===== config.mk =====
export PLATFORM = ihp-sg13g2
export DESIGN_NAME = dmem_arbiter_rv32i
export DESIGN_NICKNAME = d
export VERILOG_FILES = /design/src/rtl/dmem_arbiter_rv32i_pkg.sv /design/src/rtl/dmem_arb_pick.sv /design/src/rtl/dmem_arbiter_rv32i.sv
export SDC_FILE = /design/constraint.sdc
export NUM_CORES = 1
export LEC_CHECK = 0
export BUFFER_PORTS_ARGS = -buffer_cell sg13g2_buf_2
export CAP_MARGIN = 20
export CORE_ASPECT_RATIO = 0.8
export CORE_MARGIN = 20
export CORE_UTILIZATION = 46
export DETAILED_ROUTE_END_ITERATION = 7
export PLACE_DENSITY = 0.79
export SETUP_SLACK_MARGIN = 0.1
export SYNTH_ARGS = -nofsm -noshare
export SYNTH_HDL_FRONTEND = slang
export SYNTH_SLANG_ARGS = --single-unit

===== constraint.sdc =====
create_clock -name clock -period 1 [get_ports clock]
set_input_delay 0.2 -clock clock [delete_from_list [all_inputs] [get_ports clock]]
set_output_delay 0.2 -clock clock [all_outputs]
set_load 0.05 [all_outputs]

===== src/rtl/dmem_arbiter_rv32i_pkg.sv =====
// dmem_arbiter_rv32i_pkg: shared encodings for storetype, access owner and sequencer state
package dmem_arbiter_rv32i_pkg;
  typedef enum logic [1:0] {ST_BYTE = 2'b00, ST_HALF = 2'b01, ST_WORD = 2'b10, ST_BAD = 2'b11} st_e;
  typedef enum logic {OWN_CPU = 1'b0, OWN_DBG = 1'b1} own_e;
  typedef enum logic {S_IDLE = 1'b0, S_ACCESS = 1'b1} state_e;
endpackage


===== src/rtl/dmem_arb_pick.sv =====
// dmem_arb_pick: combinational winner select (idle_i/cpu_req_i/dbg_req_i/last_i/burst_i in; any_o/win_o/burst_o out) with DBG burst counter next state
module dmem_arb_pick
  import dmem_arbiter_rv32i_pkg::*;
#(
  parameter int ARB_MODE      = 0,
  parameter int MAX_DBG_BURST = 4
) (
  input  logic       idle_i,
  input  logic       cpu_req_i,
  input  logic       dbg_req_i,
  input  own_e       last_i,
  input  logic [3:0] burst_i,
  output logic       any_o,
  output own_e       win_o,
  output logic [3:0] burst_o
);
  logic rr_dbg, fp_dbg;
  always_comb begin
    any_o   = idle_i && (cpu_req_i || dbg_req_i);
    rr_dbg  = dbg_req_i && (!cpu_req_i || last_i == OWN_CPU);
    fp_dbg  = dbg_req_i && !(cpu_req_i && burst_i == 4'(MAX_DBG_BURST));
    win_o   = ((ARB_MODE == 1) ? fp_dbg : rr_dbg) ? OWN_DBG : OWN_CPU;
    burst_o = (!cpu_req_i || (any_o && win_o == OWN_CPU)) ? 4'd0 :
              (any_o && burst_i != 4'hf) ? burst_i + 4'd1 : burst_i;
  end
endmodule


===== src/rtl/dmem_arbiter_rv32i.sv =====
// dmem_arbiter_rv32i: CPU/DBG data-memory arbiter (req/we/storetype/addr/wdata in, gnt/rvalid/rdata/err out per side; cu_store/cu_storetype/dmem_addr/rs2 out, dmem_out in)
module dmem_arbiter_rv32i
  import dmem_arbiter_rv32i_pkg::*;
#(
  parameter int ARB_MODE      = 0,
  parameter int MAX_DBG_BURST = 4,
  parameter int MEM_BYTES     = 1024
) (
  input  logic        clock,
  input  logic        reset_n,
  input  logic        cpu_req,
  input  logic        cpu_we,
  input  logic [1:0]  cpu_storetype,
  input  logic [31:0] cpu_addr,
  input  logic [31:0] cpu_wdata,
  output logic        cpu_gnt,
  output logic        cpu_rvalid,
  output logic [31:0] cpu_rdata,
  output logic        cpu_err,
  input  logic        dbg_req,
  input  logic        dbg_we,
  input  logic [1:0]  dbg_storetype,
  input  logic [31:0] dbg_addr,
  input  logic [31:0] dbg_wdata,
  output logic        dbg_gnt,
  output logic        dbg_rvalid,
  output logic [31:0] dbg_rdata,
  output logic        dbg_err,
  output logic        cu_store,
  output logic [1:0]  cu_storetype,
  output logic [31:0] dmem_addr,
  output logic [31:0] rs2,
  input  logic [31:0] dmem_out
);
  state_e      state_q;
  own_e        own_q, last_q, win;
  logic        we_q, err_q, any, acc, we_w, err_w;
  logic [1:0]  st_q, st_w;
  logic [31:0] addr_q, wdata_q, addr_w, wdata_w, cpu_rdata_q, dbg_rdata_q;
  logic        cpu_rvalid_q, dbg_rvalid_q, cpu_err_q, dbg_err_q;
  logic [3:0]  burst_q, burst_d;
  dmem_arb_pick #(.ARB_MODE(ARB_MODE), .MAX_DBG_BURST(MAX_DBG_BURST)) u_pick (
    .idle_i   (state_q == S_IDLE),
    .cpu_req_i(cpu_req),
    .dbg_req_i(dbg_req),
    .last_i   (last_q),
    .burst_i  (burst_q),
    .any_o    (any),
    .win_o    (win),
    .burst_o  (burst_d)
  );
  always_comb begin
    acc     = state_q == S_ACCESS;
    we_w    = win == OWN_DBG ? dbg_we : cpu_we;
    st_w    = win == OWN_DBG ? dbg_storetype : cpu_storetype;
    addr_w  = win == OWN_DBG ? dbg_addr : cpu_addr;
    wdata_w = win == OWN_DBG ? dbg_wdata : cpu_wdata;
    err_w   = addr_w >= 32'(MEM_BYTES) || st_w == ST_BAD ||
              (st_w == ST_HALF && addr_w[0]) || (st_w == ST_WORD && addr_w[1:0] != 2'b00);
  end
  assign cpu_gnt      = reset_n && any && win == OWN_CPU;
  assign dbg_gnt      = reset_n && any && win == OWN_DBG;
  // reset_n gates the write directly so a store caught by reset never lands
  assign cu_store     = reset_n && acc && we_q && !err_q;
  assign cu_storetype = acc ? st_q : 2'b00;
  assign dmem_addr    = acc ? addr_q : 32'd0;
  assign rs2          = acc ? wdata_q : 32'd0;
  assign cpu_rvalid   = cpu_rvalid_q;
  assign cpu_rdata    = cpu_rdata_q;
  assign cpu_err      = cpu_err_q;
  assign dbg_rvalid   = dbg_rvalid_q;
  assign dbg_rdata    = dbg_rdata_q;
  assign dbg_err      = dbg_err_q;
  always_ff @(posedge clock) begin
    if (!reset_n) begin
      state_q      <= S_IDLE;
      own_q        <= OWN_CPU;
      last_q       <= OWN_DBG;
      burst_q      <= 4'd0;
      we_q         <= 1'b0;
      err_q        <= 1'b0;
      st_q         <= 2'b00;
      addr_q       <= 32'd0;
      wdata_q      <= 32'd0;
      cpu_rdata_q  <= 32'd0;
      dbg_rdata_q  <= 32'd0;
      cpu_rvalid_q <= 1'b0;
      dbg_rvalid_q <= 1'b0;
      cpu_err_q    <= 1'b0;
      dbg_err_q    <= 1'b0;
    end else begin
      burst_q      <= burst_d;
      cpu_rvalid_q <= acc && own_q == OWN_CPU;
      dbg_rvalid_q <= acc && own_q == OWN_DBG;
      cpu_err_q    <= acc && own_q == OWN_CPU && err_q;
      dbg_err_q    <= acc && own_q == OWN_DBG && err_q;
      if (acc) begin
        state_q <= S_IDLE;
        if (own_q == OWN_CPU) cpu_rdata_q <= err_q ? 32'd0 : dmem_out;
        else dbg_rdata_q <= err_q ? 32'd0 : dmem_out;
      end else if (any) begin
        state_q <= S_ACCESS;
        own_q   <= win;
        last_q  <= win;
        we_q    <= we_w;
        st_q    <= st_w;
        addr_q  <= addr_w;
        wdata_q <= wdata_w;
        err_q   <= err_w;
      end
    end
  end
endmodule


==> impl_metrics.csv, run 1 <==
group,metric,value,unit
finish,final_cell_mix,"218 x buf_8, 197 x buf_2, 139 x tiehi",
finish,fin_nets,1654,
worst_setup_path,arrival,1.11,ns
floorplanning,tapCellCount,0,
timing,setup_viol,205,
logic_synthesis,muxShareOfSynthArea,9.186,%
floorplanning,die_x,229.4,um
finish,syn2layout_area_growth,93.32,%
clock_network,clkSlewWorstSetupHoldPaths,0.03,ns
worst_hold_path,min_to,"cpu_rdata[14]",
logic_synthesis,ys_ff_latch,139,
logic_synthesis,synth_comb_area_leader,"simple AND/OR/NAND/NOR gates",
power_and_ir_drop,totalPowerFinal,18.71,mW
timing,finalClockSkew,0.02054,ns
worst_setup_path,timing.rr.start,"acc",
grt,grt_antenna_before_repair,0,
clock_network,htreeDepth,5,
logic_synthesis,synth_warnings,1,
clock_network,cts_hold_buf,0,
logic_synthesis,synthCells,817,
worst_setup_path,reg2reg_depth,10,
logic_synthesis,synth_cell_type_count,28,
floorplanning,dieHeight,191.5,um
logic_synthesis,netlist_area,13190,um^2
finish,final_common_cell,"buf_8",
drt,drt_first_pass_iters,5,
worst_setup_path,crit_required,0.80,ns
power_and_ir_drop,p_per_area,733.5,nW/um^2
clock_network,cts_tree,"done",
drt,metal4_length,8272,um
floorplanning,dieArea,43920,um^2
drt,wirelength_metal2,30050,um
grt,overflow,0,
worst_setup_path,r2r-end,"dbg_rdata[15]",
timing,drv_fanout,1,
grt,grt_pass1_wl,61070,um
status,status,"complete, but fails checks",
drt,drc,0,
clock_network,clock_sinks,139,
logic_synthesis,yosysSeqAreaShare,51.61,%
place,dp_hpwl,29710,um
drt,wirelength,62000,um
logic_synthesis,synth_area_per_cell,16.15,um^2
drt,dr_total_vias,9746,
worst_setup_path,cp-startpoint,"last_q",
worst_setup_path,startpoint_type,"flip-flop",
drt,routedWlPerCell,41.53,um
grt,grt_max_degree,17,
timing,layout_setup_ws,-0.3141,ns
worst_setup_path,cp_max_fo,2,
logic_synthesis,synth_simple_gate_area_share,23.76,%
floorplanning,io_pins,307,
timing,rsz0062_at_grt,"true",
floorplanning,num_rows,39,
logic_synthesis,ys.flop_type,"dfrbpq_1",
place,port_buffers,306,
drt,drt_iter0_drc,1240,
timing,min_period,1.314,ns
drt,ant_nets,0,
worst_hold_path,hold_path_depth,5,
grt,grt_pass1_vias,7965,
finish,utilization,91.49,%
drt,wl_metal3,23630,um
status,failed_checks,"fanout limit, setup timing",
timing,max_slew.worst_pin.slew,0.2421,ns
clock_network,cts_max_path_buffers,3,
logic_synthesis,synth_compound_area_share,9.763,%
timing,fmax,761.0,MHz
finish,diodes,0,
floorplanning,design.core.area,27880,um^2
worst_setup_path,cp-end-kind,"output pin",
clock_network,clockRootBuffer,"buf_8",
timing,slew_headroom,90.34,%
timing,maxSlewViolCount,0,
floorplanning,initial_core_util,47.33,%
power_and_ir_drop,power_leakage,561.4,nW
clock_network,cts_made_buffers,49,
worst_setup_path,r2r_slack,-0.28,ns
worst_hold_path,hp-start,"dmem_out[14]",
drt,viasPerCell,6.528,
clock_network,insertion_delay,0.39,ns
logic_synthesis,synth-xor-area-share,0,%
run,cap_violations,0,
grt,track_usage,12.44,%
timing,min_period_over_period,131.4,%
worst_setup_path,crit_type,"flip-flop to output pin",
timing,hold_violations,0,
worst_hold_path,hp-class,"primary input to flip-flop",
place,place_congestion,0.6106,
power_and_ir_drop,peakVddDrop,0.02148,V
finish,layout-drive-gt1-share,58.07,%
==> worst max-delay path, cell delays in order (launching register included) <==
cell      delay (ns)
dfrbpq_2        0.20
nand2_2         0.04
buf_2           0.08
nand2_2         0.07
buf_4           0.09
nor3_2          0.13
buf_8           0.13
==> synthesized netlist by cell type (4+ instances only) <==
master	count	area share, %
mux2_1	58	8.0
buf_1	31	1.7
nor3_1	5	0.34
a21oi_1	132	9.1
nand2b_1	4	0.28
buf_2	20	1.4
dfrbpq_1	139	52
o21ai_1	4	0.28
buf_4	4	0.44
nand2_1	168	9.2
mux2_2	8	1.2
and2_1	66	4.5
inv_1	4	0.17
buf_8	7	1.3
nand4_1	4	0.33
nor4_1	8	0.66
nor2_1	140	7.7
==> area by class of cell <==
type	count	area [um^2]
clock inverter	11	59.88
sequential	139	6931
inverter	4	21.77
multi-input combinational	609	6838
fill	482	2373
clock buffer	49	1504
timing repair buffer	542	9143
tie	139	1009
==> state kept, by name (all words and copies together), names as in the netlist <==
register / count
wdata_q: 32
cpu_rdata: 32
cpu_err: 1
acc: 1
dbg_rvalid: 1
own_q: 1
dbg_rdata: 32
st_q: 2
we_q: 1
last_q: 1
dbg_err: 1
addr_q: 32
err_q: 1
cpu_rvalid: 1
==> logic make-up (layout without fill, tap and decap cells) <==
logic type             after synthesis  in the layout
AO/OA/AOI/OAI                      140            140
other                                1            139
buffers and inverters               68            606
AND/OR/NAND/NOR                    403            403
flip-flops                         139            139
multiplexers                        66             66
==> routing by layer <==
layer	up-vias	GRT usage, %	part of all wire (%)
Metal5	-	0	0.077
Metal4	7	0.4908	13
Metal3	853	18.28	38
Metal2	4886	32.58	48
Metal1	4000	-	-
==> worst max path at each step <==
stage,depth (start not counted),endpoint,slack [ns]
after global routing,5,cpu_gnt,-0.39
after floorplan,5,cpu_gnt,-0.004
after global placement,7,err_q,-0.12
final,6,dbg_gnt,-0.31
after detailed placement,9,wdata_q[22],-0.32
after CTS,4,rs2[22],-0.26
==> through the flow <==
step	instances	cell area [um^2]	hold slack (ns)	setup slack [ns]	setup TNS [ns]
after floorplan	955	14340	0.2611	-0.004158	-0.004158
after global placement	1352	18130	0.2788	-0.1229	-3.427
after detailed placement	1354	18140	0.2849	-0.3227	-7.511
after CTS	1436	22040	0.02758	-0.2647	-23.18
after global routing	1493	25510	0.06583	-0.3891	-48.82
final	1493	25510	0.09993	-0.3141	-37.24
==> repair_timing <==
action | 4_1_cts | 5_1_grt
pin swaps | 46 | 100
endpoints found under the setup margin | 269 | 274
gates resized for setup | 318 | 480
endpoints found under the hold margin | 0 | 0
setup buffers | 22 | 57
==> report_power, final <==
group,switching (mW),internal [mW]
logic,1.66,1.69
clock network,2.47,4.78
registers,0.165,7.93
No activity file was read; power rests on OpenSTA's default activity.
==> run 2, diff against run 1 <==
Settings changed: ABC_AREA from default to 1, PLACE_DENSITY 0.79 to 0.78.
==> impl_metrics.csv, run 2 <==
group,metric,value,unit
status,status,"complete, but fails checks",
status,failed_checks,"fanout limit, setup timing",
clock_network,insertion_delay,0.38,ns
drt,drc,0,
drt,drt_iter0_drc,1206,
timing,setup_viol,207,
timing,hold_violations,0,
finish,layout-drive-gt1-share,48.30,%
drt,ant_nets,0,
logic_synthesis,synth_top_area_cell,"dfrbpq_1",
timing,rsz0062_at_grt,"true",
finish,final_cell_mix,"223 x buf_8, 202 x buf_2, 152 x a21oi_1",
clock_network,cts_max_path_buffers,3,
finish,fin_nets,1778,
finish,diodes,0,
finish,final_common_cell,"buf_8",
drt,routedWlPerCell,36.41,um
run,cap_violations,0,
clock_network,htreeDepth,5,
grt,grt_pass1_vias,9115,
timing,slew_headroom,91.10,%
floorplanning,initial_core_util,48.00,%
clock_network,clkSlewWorstSetupHoldPaths,0.03,ns
finish,multiInputGateArea,5465,um^2
floorplanning,dieArea,44780,um^2
worst_setup_path,arrival,1.66,ns
logic_synthesis,synth_cell_type_count,23,
clock_network,cts_made_buffers,49,
drt,wirelength,58870,um
logic_synthesis,ys_top_cells_by_count,"171 x a21oi_1, 158 x inv_1, 139 x dfrbpq_1, 139 x nand2_1, 132 x o21ai_1",
logic_synthesis,synth.most_common_cell,"a21oi_1",
timing,layout_setup_ws,-0.3987,ns
worst_setup_path,cp-end-kind,"flip-flop",
grt,grt_antenna_before_repair,0,
timing,max_slew.worst_pin.slew,0.2232,ns
grt,track_usage,14.51,%
logic_synthesis,yosysSeqAreaShare,50.38,%
logic_synthesis,synth_warnings,1,
place,port_buffers,306,
timing,finalClockSkew,0.01394,ns
clock_network,clock_sinks,139,
place,place_congestion,0.6458,
worst_setup_path,cp_max_fo,6,
logic_synthesis,netlist_area,13520,um^2
worst_setup_path,crit_required,1.26,ns
drt,viasPerCell,6.186,
drt,dr_total_vias,10000,
timing,min_period,1.399,ns
finish,regArea,6938,um^2
floorplanning,io_pins,307,
logic_synthesis,synth_top_area_share,50.38,%
finish,instances_no_fill,1617,
floorplanning,num_rows,39,
power_and_ir_drop,power_leakage,570.6,nW
timing,maxSlewViolCount,0,
logic_synthesis,synthCells,944,
worst_setup_path,r2r_slack,-0.40,ns
timing,setup_tns,-45.84,ns
place,dp_hpwl,31020,um
grt,overflow,0,
floorplanning,design.core.area,28160,um^2
finish,syn2layout_area_growth,83.21,%
place,placed_area,18670,um^2
grt,grt_pass1_wl,72090,um
floorplanning,dieHeight,193.3,um
floorplanning,die_x,231.7,um
place,dp.cells,1493,
drt,drt_first_pass_iters,5,
logic_synthesis,ys_ff_latch,139,
finish,final_cell_area,24760,um^2
clock_network,clockRootBuffer,"buf_8",
worst_setup_path,startpoint_type,"flip-flop",
logic_synthesis,synth_area_per_cell,14.32,um^2
power_and_ir_drop,peakVddDrop,0.05765,V
logic_synthesis,synth_area_leaders,"dfrbpq_1 50%, a21oi_1 11%, o21ai_1 8.9%",
timing,min_period_over_period,139.9,%
grt,grt_max_degree,17,
power_and_ir_drop,p_per_area,774.1,nW/um^2
floorplanning,tapCellCount,0,
timing,drv_fanout,1,
worst_hold_path,hp-class,"primary input to flip-flop",
worst_setup_path,crit_type,"flip-flop to flip-flop",
finish,fillers,750,
logic_synthesis,ys.flop_type,"dfrbpq_1",
clock_network,cts_tree,"done",
timing,fmax,715.0,MHz
run 2: area by class of cell:
cell class | count | area share [%]
clock inverters | 11 | 0.2418
flip-flops and latches | 139 | 28.02
inverters | 159 | 4.066
clock buffers | 49 | 6.074
repair buffers | 547 | 35.46
tie cells | 139 | 4.074
multi-input cells | 573 | 22.07
run 2: timing repair:
action,4_1_cts,5_1_grt
endpoints found under the setup margin,272,264
gates resized for setup,456,150
setup buffers,20,40
pin swaps,46,19
hold endpoints to repair,3,1
hold buffers,3,1
run 2: final timing paths:
check             depth (start not counted)            end           from
setup / recovery                         13          err_q            acc
hold / removal                            3    wdata_q[22]  cpu_wdata[22]
setup reg to reg                         13          err_q            acc
hold reg to reg                           2  dbg_rdata[10]  dbg_rdata[10]
run 2: power by group:
part           internal (mW)  switching (mW)
sequential              8.10           0.267
combinational           1.76            1.95
clock                   4.78            2.31
total                   14.6            4.53
run 2: per-stage QoR:
step | hold WS (ns) | setup slack, ns | power (mW) | util, %
after floorplan | 0.2753 | -0.007671 | 9.644 | -
after global placement | 0.2749 | -0.1293 | 10.62 | 66.20
after detailed placement | 0.2779 | -0.2931 | 10.69 | 66.31
after CTS | 0.001101 | -0.2974 | 18.30 | 83.61
after global routing | -0.01240 | -0.4143 | 19.56 | 87.93
final | 0.006108 | -0.3987 | 19.17 | 87.93
run 2: logic make-up (layout without fill, tap and decap cells):
family | Yosys count | after routing | share of synthesized area (%)
AO/OA/AOI/OAI | 305 | 305 | 20.55
buffers and inverters | 231 | 766 | 12.03
flip-flops | 139 | 139 | 50.38
other | 1 | 139 | 0.05369
AND/OR/NAND/NOR | 268 | 268 | 16.99
run 2: worst max-delay path, cell delays in order, from the launching register on:
cell and delay (ns):
dfrbpq_2 0.27, a21oi_2 0.15, buf_1 0.11, buf_1 0.08
buf_2 0.08, buf_2 0.08, buf_8 0.07, nand2_2 0.05
nor2b_2 0.07, nand2_2 0.06, nor2_2 0.08, nand2_2 0.06
nor2_2 0.06, nor2b_1 0.05
run 2: metal layers:
metal | track usage, % | routed length [um]
Metal5 | 0 | 174
Metal4 | 2.096 | 7492
Metal3 | 20.94 | 23150
Metal2 | 37.36 | 28050
==> run 3, diff against run 2 <==
Settings changed: SETUP_SLACK_MARGIN 0.1 to default.
==> impl_metrics.csv, run 3 (same netlist as run 2, synthesis figures left out) <==
group,metric,value,unit
place,place_congestion,0.6320,
place,placed_area,18460,um^2
finish,utilization,85.68,%
timing,drv_fanout,1,
timing,maxSlewViolCount,0,
timing,layout_setup_ws,-0.2903,ns
status,failed_checks,"fanout limit, setup timing",
floorplanning,die_x,231.7,um
power_and_ir_drop,p_per_area,779.5,nW/um^2
floorplanning,tapCellCount,0,
power_and_ir_drop,peakVddDrop,0.07377,V
place,dp_hpwl,30570,um
drt,dr_total_vias,9405,
power_and_ir_drop,combPwrFrac,18.9,%
worst_setup_path,cp-end-kind,"output pin",
finish,final_cell_mix,"294 x buf_2, 152 x buf_8, 151 x nand2_2",
clock_network,insertion_delay,0.38,ns
clock_network,clkSlewWorstSetupHoldPaths,0.03,ns
power_and_ir_drop,clock_power_share,37.1,%
run,cap_violations,0,
worst_setup_path,arrival,1.09,ns
worst_setup_path,crit_path_frequent_cell,"buf_8",
grt,track_usage,13.77,%
timing,rsz0062_at_grt,"true",
clock_network,clock_sinks,139,
timing,setup_viol,173,
finish,syn2layout_area_growth,78.51,%
power_and_ir_drop,power_leakage,573.2,nW
worst_setup_path,crit_required,0.80,ns
timing,max_slew.worst_pin.slew,0.2376,ns
drt,drc,0,
grt,overflow,0,
floorplanning,io_pins,307,
grt,grt_antenna_before_repair,0,
drt,drt_iter0_drc,1004,
power_and_ir_drop,totalPowerFinal,18.81,mW
finish,fin_nets,1775,
worst_setup_path,critPathTopFamily,"buffers and inverters",
finish,instances_no_fill,1615,
power_and_ir_drop,seqPwrFrac,43.9,%
finish,fillers,819,
worst_setup_path,crit_type,"flip-flop to output pin",
drt,routedWlPerCell,32.01,um
floorplanning,dieHeight,193.3,um
worst_setup_path,cp_num_buf_inv,5,
clock_network,cts_tree,"done",
floorplanning,num_rows,39,
drt,viasPerCell,5.824,
drt,wirelength,51690,um
floorplanning,dieArea,44780,um^2
clock_network,cts_max_path_buffers,3,
timing,hold_violations,0,
finish,layout-drive-gt1-share,51.83,%
timing,min_period_over_period,129.0,%
worst_setup_path,startpoint_type,"flip-flop",
grt,grt_pass1_wl,69210,um
place,pre_cts_slack,-0.2466,ns
worst_setup_path,cp_max_fo,7,
finish,diodes,0,
place,dp.cells,1490,
timing,setup_tns,-28.17,ns
floorplanning,initial_core_util,48.00,%
power_and_ir_drop,netSwitchingFraction,23.04,%
timing,min_period,1.290,ns
timing,slew_headroom,90.53,%
timing,whs,0.01818,ns
worst_setup_path,worst_path_largest_cell_delay,0.22,ns
power_and_ir_drop,p_switching,4.333,mW
grt,grt_max_degree,17,
clock_network,clockRootBuffer,"buf_8",
worst_setup_path,critPathSlowestCell,"dfrbpq_2",
floorplanning,design.core.area,28160,um^2
status,status,"complete, but fails checks",
worst_hold_path,hp-class,"primary input to flip-flop",
clock_network,cts_made_buffers,49,
power_and_ir_drop,p_int,14.47,mW
drt,drt_first_pass_iters,5,
timing,fmax,775.0,MHz
finish,final_cell_area,24130,um^2
clock_network,htreeDepth,5,
drt,ant_nets,0,
place,port_buffers,306,
timing,finalClockSkew,0.01873,ns
worst_setup_path,cp_cell_sequence,"buf_8, buf_1, buf_8, nand2_2, inv_2, buf_8",
finish,final_common_cell,"buf_2",
grt,grt_pass1_vias,8787,
run 3: changes by cell type in the layout (fill, tap and decap cells not counted), sizes merged:
cell,before,now
dlygate4sd3,4,33
buf,592,561
run 3: final timing paths:
| kind | endpoint | cells after the start | start | slack (ns) |
|---|---|---|---|---|
| max | dmem_addr[10] | 6 | acc | -0.29 |
| min | addr_q[8] | 3 | cpu_addr[8] | 0.02 |
| max reg2reg | dbg_rdata[21] | 10 | acc | -0.28 |
| min reg2reg | cpu_rdata[9] | 2 | cpu_rdata[9] | 0.28 |
run 3: repair_timing:
item                                    in CTS  in global routing
endpoints found under the setup margin     110                203
setup buffers                               28                 34
hold buffers                                32                  1
hold endpoints to repair                    32                  1
gates resized for setup                    355                191
pin swaps                                   38                 49
run 3: per-layer routing:
| layer | vias up | GRT usage [%] | wire length, um |
|---|---|---|---|
| Metal5 | - | 0 | 45 |
| Metal4 | 12 | 1.043 | 4711 |
| Metal3 | 647 | 19.12 | 19570 |
| Metal2 | 4433 | 37.38 | 27370 |
| Metal1 | 4313 | - | - |
run 3: final cells by class:
cell class	count	area, um^2	share of cell area [%]
Clock buffer	50	1511	6.264
Clock inverter	11	59.88	0.2481
Inverter	159	1020	4.226
Multi-Input combinational cell	573	5888	24.40
Sequential cell	139	6813	28.24
Tie cell	139	1009	4.181
Timing Repair Buffer	544	7829	32.45
run 3: worst reg2reg max path: cells and delay by family, from the launching register on:
family	cells	stage delay (ns)
AOI/OAI and AO/OA	2	0.28
buffers and inverters	7	0.59
DFF	1	0.22
and+or+nand+nor	1	0.09
run 3: power by group through the flow:
stage                     Combinational, mW  Clock (mW)  Sequential [mW]
after floorplan                        1.16           0             8.46
after global placement                 2.31           0             8.25
after detailed placement               2.35           0             8.27
after CTS                              3.02        6.89             8.23
after global routing                   3.74        7.27             8.29
final                                  3.56        6.98             8.26
